$ cat src/rtl/arp_resolver.sv
`default_nettype none
// ============================================================================
// Module      : arp_resolver
// Description : ARP initiator. Resolves the peer MAC of a target IPv4 address.
//               It requests ARP request frames from the TX arbiter, matches
//               parsed ARP replies from the RX path and retries on timeout.
//               Once resolved, the MAC is held and optionally refreshed.
// Ports       :
//   aclk, areset         clock / synchronous active-high reset
//   resolve_start        pulse: resolve target_ip (accepted when not busy)
//   target_ip[31:0]      IPv4 address to resolve
//   arp_rq_start         level: ask TX arbiter for an ARP request frame
//   rq_ip_d_addr[31:0]   target IP for the request frame
//   arp_rq_done          pulse: request frame fully sent
//   rx_arp_*, rx_crc_ok  parsed ARP frame fields from RX (rx_arp_valid pulse)
//   rx_sender_ip/mac     ARP SPA / SHA fields
//   mac_d_addr[47:0]     resolved peer MAC, mac_valid when usable
//   busy                 resolution in progress
//   resolve_fail         pulse: all retries exhausted
// Revision    : 1.0 - initial release
// ============================================================================
module arp_resolver #(
    parameter int TIMEOUT_CYCLES = 125_000_000,
    parameter int MAX_RETRIES    = 3,
    parameter int REFRESH_CYCLES = 0
) (
    input  logic        aclk,
    input  logic        areset,
    input  logic        resolve_start,
    input  logic [31:0] target_ip,
    output logic        arp_rq_start,
    output logic [31:0] rq_ip_d_addr,
    input  logic        arp_rq_done,
    input  logic        rx_arp_valid,
    input  logic        rx_arp_oper,
    input  logic        rx_crc_ok,
    input  logic [31:0] rx_sender_ip,
    input  logic [47:0] rx_sender_mac,
    output logic [47:0] mac_d_addr,
    output logic        mac_valid,
    output logic        busy,
    output logic        resolve_fail
);

    // One down-counter serves both the reply timeout and the refresh period.
    localparam int C_MAX_TIME = (TIMEOUT_CYCLES > REFRESH_CYCLES) ? TIMEOUT_CYCLES : REFRESH_CYCLES;
    localparam int TW         = $clog2(C_MAX_TIME + 1);

    localparam logic [TW-1:0] c_timeout_load = TW'(TIMEOUT_CYCLES - 1);
    localparam logic [TW-1:0] c_refresh_load = TW'((REFRESH_CYCLES > 0) ? REFRESH_CYCLES - 1 : 0);
    localparam logic          c_refresh_en   = (REFRESH_CYCLES != 0);
    localparam logic [3:0]    c_max_retries  = 4'(MAX_RETRIES);

    localparam logic [2:0] c_st_idle     = 3'd0;
    localparam logic [2:0] c_st_send     = 3'd1;
    localparam logic [2:0] c_st_wait     = 3'd2;
    localparam logic [2:0] c_st_resolved = 3'd3;
    localparam logic [2:0] c_st_failed   = 3'd4;

    logic [2:0]    r_state;
    logic [TW-1:0] r_timer;
    logic [3:0]    r_retry_cnt;
    logic [31:0]   r_rq_ip;
    logic [47:0]   r_mac;
    logic          r_mac_valid;
    logic          r_fail;

    logic w_match;
    logic w_timer_zero;

    // A frame is relevant only if it is intact and comes from the target.
    assign w_match      = rx_arp_valid & rx_crc_ok & (rx_sender_ip == r_rq_ip);
    assign w_timer_zero = (r_timer == '0);

    always_ff @(posedge aclk) begin
        if (areset) begin
            r_state     <= c_st_idle;
            r_timer     <= '0;
            r_retry_cnt <= '0;
            r_rq_ip     <= '0;
            r_mac       <= '0;
            r_mac_valid <= 1'b0;
            r_fail      <= 1'b0;
        end else begin
            r_fail <= 1'b0;
            case (r_state)
                c_st_idle, c_st_failed: begin
                    if (resolve_start) begin
                        r_rq_ip     <= target_ip;
                        r_retry_cnt <= '0;
                        r_state     <= c_st_send;
                    end
                end
                c_st_send: begin
                    if (arp_rq_done) begin
                        r_timer <= c_timeout_load;
                        r_state <= c_st_wait;
                    end
                end
                c_st_wait: begin
                    // A reply arriving on the timeout cycle still counts.
                    if (w_match && rx_arp_oper) begin
                        r_mac       <= rx_sender_mac;
                        r_mac_valid <= 1'b1;
                        r_timer     <= c_refresh_load;
                        r_state     <= c_st_resolved;
                    end else if (w_timer_zero) begin
                        if (r_retry_cnt < c_max_retries) begin
                            r_retry_cnt <= r_retry_cnt + 4'd1;
                            r_state     <= c_st_send;
                        end else begin
                            r_mac_valid <= 1'b0;
                            r_fail      <= 1'b1;
                            r_state     <= c_st_failed;
                        end
                    end else begin
                        r_timer <= r_timer - 1'b1;
                    end
                end
                c_st_resolved: begin
                    // Gratuitous updates from the peer (request or reply).
                    if (w_match) begin
                        r_mac <= rx_sender_mac;
                    end
                    if (resolve_start) begin
                        r_rq_ip     <= target_ip;
                        r_retry_cnt <= '0;
                        r_state     <= c_st_send;
                    end else if (c_refresh_en) begin
                        // mac_valid stays high while the refresh is in flight.
                        if (w_timer_zero) begin
                            r_retry_cnt <= '0;
                            r_state     <= c_st_send;
                        end else begin
                            r_timer <= r_timer - 1'b1;
                        end
                    end
                end
                default: begin
                    r_state <= c_st_idle;
                end
            endcase
        end
    end

    assign arp_rq_start = (r_state == c_st_send);
    assign busy         = (r_state == c_st_send) || (r_state == c_st_wait);
    assign rq_ip_d_addr = r_rq_ip;
    assign mac_d_addr   = r_mac;
    assign mac_valid    = r_mac_valid;
    assign resolve_fail = r_fail;

endmodule
`default_nettype wire

$ cat config.mk
export PLATFORM = asap7
export DESIGN_NAME = arp_resolver
export DESIGN_NICKNAME = d
export VERILOG_FILES = /design/src/rtl/arp_resolver.sv
export SDC_FILE = /design/constraint.sdc
export NUM_CORES = 1
export LEC_CHECK = 0
export ABC_AREA = 0
export ABC_CLOCK_PERIOD_IN_PS = 460
export BUFFER_PORTS_ARGS = -buffer_cell BUFx4_ASAP7_75t_R
export CAP_MARGIN = 20
export CORE_MARGIN = 1
export CORE_UTILIZATION = 54
export CORNER = TC
export CTS_CLUSTER_SIZE = 25
export DETAILED_ROUTE_END_ITERATION = 10
export PLACE_DENSITY = 0.84
export SETUP_SLACK_MARGIN = 5.0
export SYNTH_ARGS = -nofsm -noshare
export SYNTH_HDL_FRONTEND = slang
export SYNTH_SLANG_ARGS = --single-unit
$ cat constraint.sdc
# times in ps, capacitances in fF
create_clock -name aclk -period 460 [get_ports aclk]
set_input_delay 46 -clock aclk [delete_from_list [all_inputs] [get_ports aclk]]
set_output_delay 46 -clock aclk [all_outputs]
set_load 3 [all_outputs]
== Yosys cells after proc, flatten, opt, wreduce, memory -nomap -nowiden ==
Index checks and enable logic that the tools add are counted.
Storage, ports and cells
  bits of input ports: 119
  output and inout bits: 84
  bits in registers: 116
  word-level logic and storage cells: 67
Cells by class
  reductions and logical operators: 16
  order comparisons: 1
  add/subtract/negate cells: 2
  bitwise gates (word level): 4
  eq/ne operators: 15
  multiplexer cells: 22
Operators with widths (count)
  48-bit 2-to-1 mux: 2
  48-bit case mux with 2 select lines: 1
  27-bit 2-to-1 mux: 3
  27-bit case mux with 2 select lines: 1
  32-bit equality test: 1
  27-bit logical NOT: 1
  27-bit by 1-bit subtractor with 27-bit output (second input constant): 1
  4-bit 2-to-1 mux: 4
  3-bit 2-to-1 mux: 5
  2-bit != test (second input constant): 6
  3-bit AND reduction: 4
  3-bit case mux with 3 select lines: 1
  4-bit case mux with 2 select lines: 1
  2-bit nonzero test: 4
  3-bit by 2-bit equality test with 1-bit output (second input constant): 2
  3-bit != test (second input constant): 2
  5-bit AND reduction: 1
  4-bit by 1-bit adder with 4-bit output (second input constant): 1
  4-bit by 2-bit less-than comparator with 1-bit output (second input constant): 1
  1-bit 2-to-1 mux: 4
  2-bit by 1-bit != test with 1-bit output (second input constant): 2
  4-bit OR reduction: 1
  3-bit by 1-bit equality test with 1-bit output (second input constant): 1
  3-bit equality test (second input constant): 1
  other kinds (7): 9

== Depth between registers and ports, before layout ==
  depth in word-level cells: 5
  mapped depth: 9
  mapped depth without buffers: 7

== Worst setup path after synthesis ==
No wires, ideal clock.
  kind: flip-flop to flip-flop
  from: register r_rq_ip[26], in the netlist rq_ip_d_addr[26]
  to: register r_mac[0], in the netlist mac_d_addr[0]
  data arrival time: 339.2 ps
  stages on the path, launching flop included: 10
  buffers on the path: 2
  setup slack: 100.7 ps
  period minus slack after synthesis: 359.3 ps
  path through: DFFHQNx1 > AND2x2 > OR4x1 > OR5x1 > OR3x1 > OR5x1 > BUFx6f > BUFx4f > NAND2x1 > OA211x2
On the way
  word-level cells in the longest chain between the ends: 5
  elaborated cells on any way between the ends: 6
  classes of those cells: eq/ne (3); bitwise (1); reduce/logical (2)
RTL lines
  start, declared: line 63  | logic [31:0] r_rq_ip;
  start signal, assigned: line 89  | r_rq_ip <= target_ip;
  start signal, assigned: line 126  | r_rq_ip <= target_ip;
  32-bit equality test (*): line 72  | assign w_match = rx_arp_valid & rx_crc_ok & (rx_sender_ip == r_rq_ip);
  1-bit bitwise AND (*): line 72
  1-bit logical AND: line 102  | if (w_match && rx_arp_oper) begin
  2-bit != test (no source line)
  3-bit AND reduction (no source line) (*)
  end signal, assigned: line 103  | r_mac <= rx_sender_mac;
  end signal, assigned: line 123  | r_mac <= rx_sender_mac;
  end, declared: line 64  | logic [47:0] r_mac;
Mark *: on every way between the ends. The rest lies on a longest branch, timed or not.
A chain may end at the register's enable or synchronous reset.

== Final worst setup path ==
  from: register r_rq_ip[26], in the netlist rq_ip_d_addr[26]
  to: register r_mac[34], in the netlist mac_d_addr[34]
The elaborated chain is that of the path after synthesis.

==> metrics.md <==
| Metric | Value |
|---|---|
| CTS H-Tree Depth | 4 |
| Number of max-slew violations in the final report | 0 |
| Number of distinct library cells after synthesis | 36 |
| Clock insertion delay at the later pin of the skew report | 87 ps |
| Share of total power consumed by net switching | 0.353 |
| Gate power share | 0.450 |
| Area share of the largest cell type after synthesis | 0.375 |
| Cell type with the highest occurrence count on the critical path | OR5x1 |
| Final period utilization | 0.921 |
| Port-buffer cells | between 200 and 250 |
| Max Cap Viol | 0 |
| Global-route wire length before repair | 3.41 mm |
| Number of failing hold endpoints at the final stage | 0 |
| Post-Syn Area per Cell | 0.128 um^2 |
| Crit-path max FO | 86 |
| Cell-internal power | just over 0.001 W |
| Remaining global-route overflow | 0 |
| Top library cells by usage in the layout, fill and taps aside | 203 x BUFx4, 116 x DFFHQNx1, 111 x INVx1 |
| Area of the core region | 163 um^2 |
| Biggest cell delay along the critical path | just under 70 ps |
| Drt first pass iters | 4 |
| Dominant cells by area after synthesis | DFFHQNx1 37%, OA211x2 12%, NAND2x1 8.2% |
| Peak ir drop on the vdd network | 4730 uV |
| Type of origin of the critical path | flop |
| Kind of cell with the highest combined delay on the critical path | simple AND/OR/NAND/NOR gates |
| Most common library cell in the layout ignoring fill and taps | BUFx4 |
| Most used flip-flop cell after synthesis | DFFHQNx1 |
| Critical-path cell with the highest stage delay | DFFHQNx1 |
| Unrepaired setup endpoints after global routing | no |
| Proportion of layout cells with a drive suffix above 1 | 0.499 |
| Post-CTS sizing | 0 |
| Die Span Y | 14.9 um |
| Post-route DRC | 0 |
| Type of the tightest min-delay check | in -> reg |
| Sequential cell area in the final layout | 33.8 um^2 |
| ANT cells | 0 |
| Area added between synthesis and finish | 35.2% |
| Total number of placement rows | 47 |
| CTS tree | built |
| Average via count per standard cell | between 7 and 8 |
| Global placer's final weighted congestion | 0.553 |
| Part of the total power dissipated in sequential elements | 0.302 |
| DR WL/cell | 2.15 um |
| Critical Setup Path Class | reg -> reg |
| Initial detailed-routing violation count | 186 |
| Post-route design area | roughly 120 um^2 |
| M4 capacity usage during global routing | 0.0667 |
| Flip-flop and latch count after synthesis | roughly 120 |
| Starting density of the core | 0.553 |
| Post-CTS Setup Repair Bufs | 0 |
| Power density over the cells | 12,700 nW/um^2 |
| Total Wirelength | ~2.3 mm |
| Number of global-route vias before repair | between 7,000 and 8,000 |
| Busiest layer in global routing | M3 |
| Min cycle time layout | 424 ps |
| Sequential element share of the synthesized area | 0.375 |
| Multi-input logic area | roughly 47 um^2 |
| Die Wd | 14.9 um |
| Buffer and inverter count on the worst path | 1 |
| Cts bufs inserted | 17 |
| Cell type with the largest total area after synthesis | DFFHQNx1 |
| Final layout net count | 1,095 |
| Clock root buffer | BUFx4 |
| Total nets after synthesis | 826 |
| Die Outline Area | 223 um^2 |
| Fmax achieved | 2360 MHz |
| Boundary pin count | 203 |
| M2 track utilization from global routing | 0.223 |
| Number of fill cells | 684 |
| Static leakage | 121 nW |
| TritonCTS Sinks | ~120 |
| Vias after detailed routing | approximately 7,600 |
| Worst slew slack as a fraction of its limit | 0.302 |
| Global router's overall resource usage | 0.118 |
| CTS max path bufs | 2 |
| Critical path endpoint category | flop |
| Count of endpoints failing setup in the final report | 0 |
| Count of yosys warnings during synthesis | 1 |
| Reg clk slew, reported paths | roughly 15 ps |
| Worst-path cell chain | AND2x2, OR4x1, OR5x1, OR3x1, OR5x1, BUFx10, NAND2x1, OA211x2 |
| Maximum number of pins on one net before global-route repair | between 80 and 90 |
| Transition time of the tightest slew-check pin | 223 ps |
| M3 demand-to-capacity share in global routing | 0.242 |
| Async set-reset flop share out of synthesis | 0 |
| WP data arrival | 495 ps |
| Total half-perimeter wirelength after legalization and detailed placement | 1.66 mm |
| Data required time at the worst endpoint | 531 ps |
| Status | complete, no violations |
| Total Neg Setup Slack | 0 ps |
| Psw | 0.000549 W |
| Clock Power Share | 0.248 |
| Cell count after synthesis | 707 |
| Post-route ant nets | 0 |
| Cell Area, Placed | 110 um^2 |
| Post-Route Utilization | 0.748 |
| Total standard cell area after synthesis | around 90 um^2 |
| Worst setup skew after layout | 9.61 ps |
==> worst min-delay path, delay by kind of cell <==
family	cells	cell delay (ps)
buffers and inverters	2	46
AOI/OAI and AO/OA	1	12
==> routing by layer <==
| metal | wire [um] | share of wire | up-vias |
|---|---|---|---|
| M5 | 114 | 0.049 | 0 |
| M7 | 0 | 0 | - |
| M1 | - | - | 2980 |
| M6 | 0 | 0 | 0 |
| M4 | 286 | 0.12 | 132 |
| M3 | 1190 | 0.51 | 574 |
| M2 | 733 | 0.31 | 3951 |
==> kinds of logic after synthesis <==
family,share of synthesized area
compound gates,0.237
simple gates,0.223
buf+inv,0.105
xor+xnor,0.0604
flops,0.375
==> power by group through the flow <==
stage	sequential (W)	clock [W]	combinational, W
4_1_cts	0.000468	0.000386	0.000683
6_report	0.000470	0.000385	0.000700
3_3_place_gp	0.000475	0	0.000669
3_5_place_dp	0.000477	0	0.000679
5_1_grt	0.000473	0.000397	0.000728
2_1_floorplan	0.000465	0	0.000565
==> synth_stat cells (3+ instances only) <==
| library cell | number |
|---|---|
| AND5x1 | 9 |
| AND2x2 | 20 |
| NAND2x1 | 85 |
| OA211x2 | 96 |
| NAND3x1 | 3 |
| OA21x2 | 7 |
| AOI21x1 | 6 |
| AND4x1 | 20 |
| OAI21x1 | 9 |
| AO21x1 | 52 |
| XNOR2x2 | 13 |
| BUFx4f | 4 |
| INVx1 | 112 |
| AND3x1 | 25 |
| OR4x1 | 10 |
| OR2x2 | 4 |
| XOR2x2 | 21 |
| OR5x1 | 4 |
| OAI22x1 | 4 |
| AOI211x1 | 4 |
| AO32x1 | 4 |
| BUFx6f | 3 |
| BUFx12f | 5 |
| DFFHQNx1 | 116 |
| AOI221x1 | 3 |
| BUFx3 | 5 |
| NOR2x1 | 12 |
| OR3x1 | 14 |
| BUFx2 | 26 |
==> path summary, 6_finish.rpt <==
kind                                        from             end  slack, ps  depth (start not counted)
worst min-delay path                      areset  r_retry_cnt[0]          8                          3
worst max-delay path            rq_ip_d_addr[26]  mac_d_addr[34]         36                          8
worst max register to register  rq_ip_d_addr[26]  mac_d_addr[34]         36                          8
worst min register to register    r_retry_cnt[3]  r_retry_cnt[3]         61                          2
==> repair_timing <==
| item | 4_1_cts | 5_1_grt |
|---|---|---|
| setup endpoints to repair | 0 | 0 |
| hold buffers | 2 | 79 |
| hold endpoints to repair | 7 | 79 |
==> flip-flops by register name (all words and copies together), names as in the netlist <==
| signal | flops |
|---|---|
| mac_d_addr | 48 |
| mac_valid | 1 |
| r_retry_cnt | 4 |
| r_state | 3 |
| r_timer | 27 |
| resolve_fail | 1 |
| rq_ip_d_addr | 32 |
==> final cells by class <==
type                            count  area share
Clock buffer                       25      0.0439
Clock inverter                      7     0.00502
Inverter                          112      0.0403
Multi-Input combinational cell    436       0.385
Sequential cell                   116       0.277
Tap cell                           94      0.0225
Timing Repair Buffer              293       0.226
==> stage by stage <==
stage / setup WS [ps] / instances / total power, W / hold WS (ps)
global route: 29.0 / 1083 / 0.00160 / 7.67
detailed placement: 60.2 / 970 / 0.00116 / 59.4
global placement: 69.0 / 970 / 0.00114 / 59.4
floorplan: 101 / 707 / 0.00103 / 57.4
finish: 36.2 / 1083 / 0.00156 / 8.34
CTS: 60.0 / 1004 / 0.00154 / 0.0240
No activity file was read; power rests on OpenSTA's default activity.
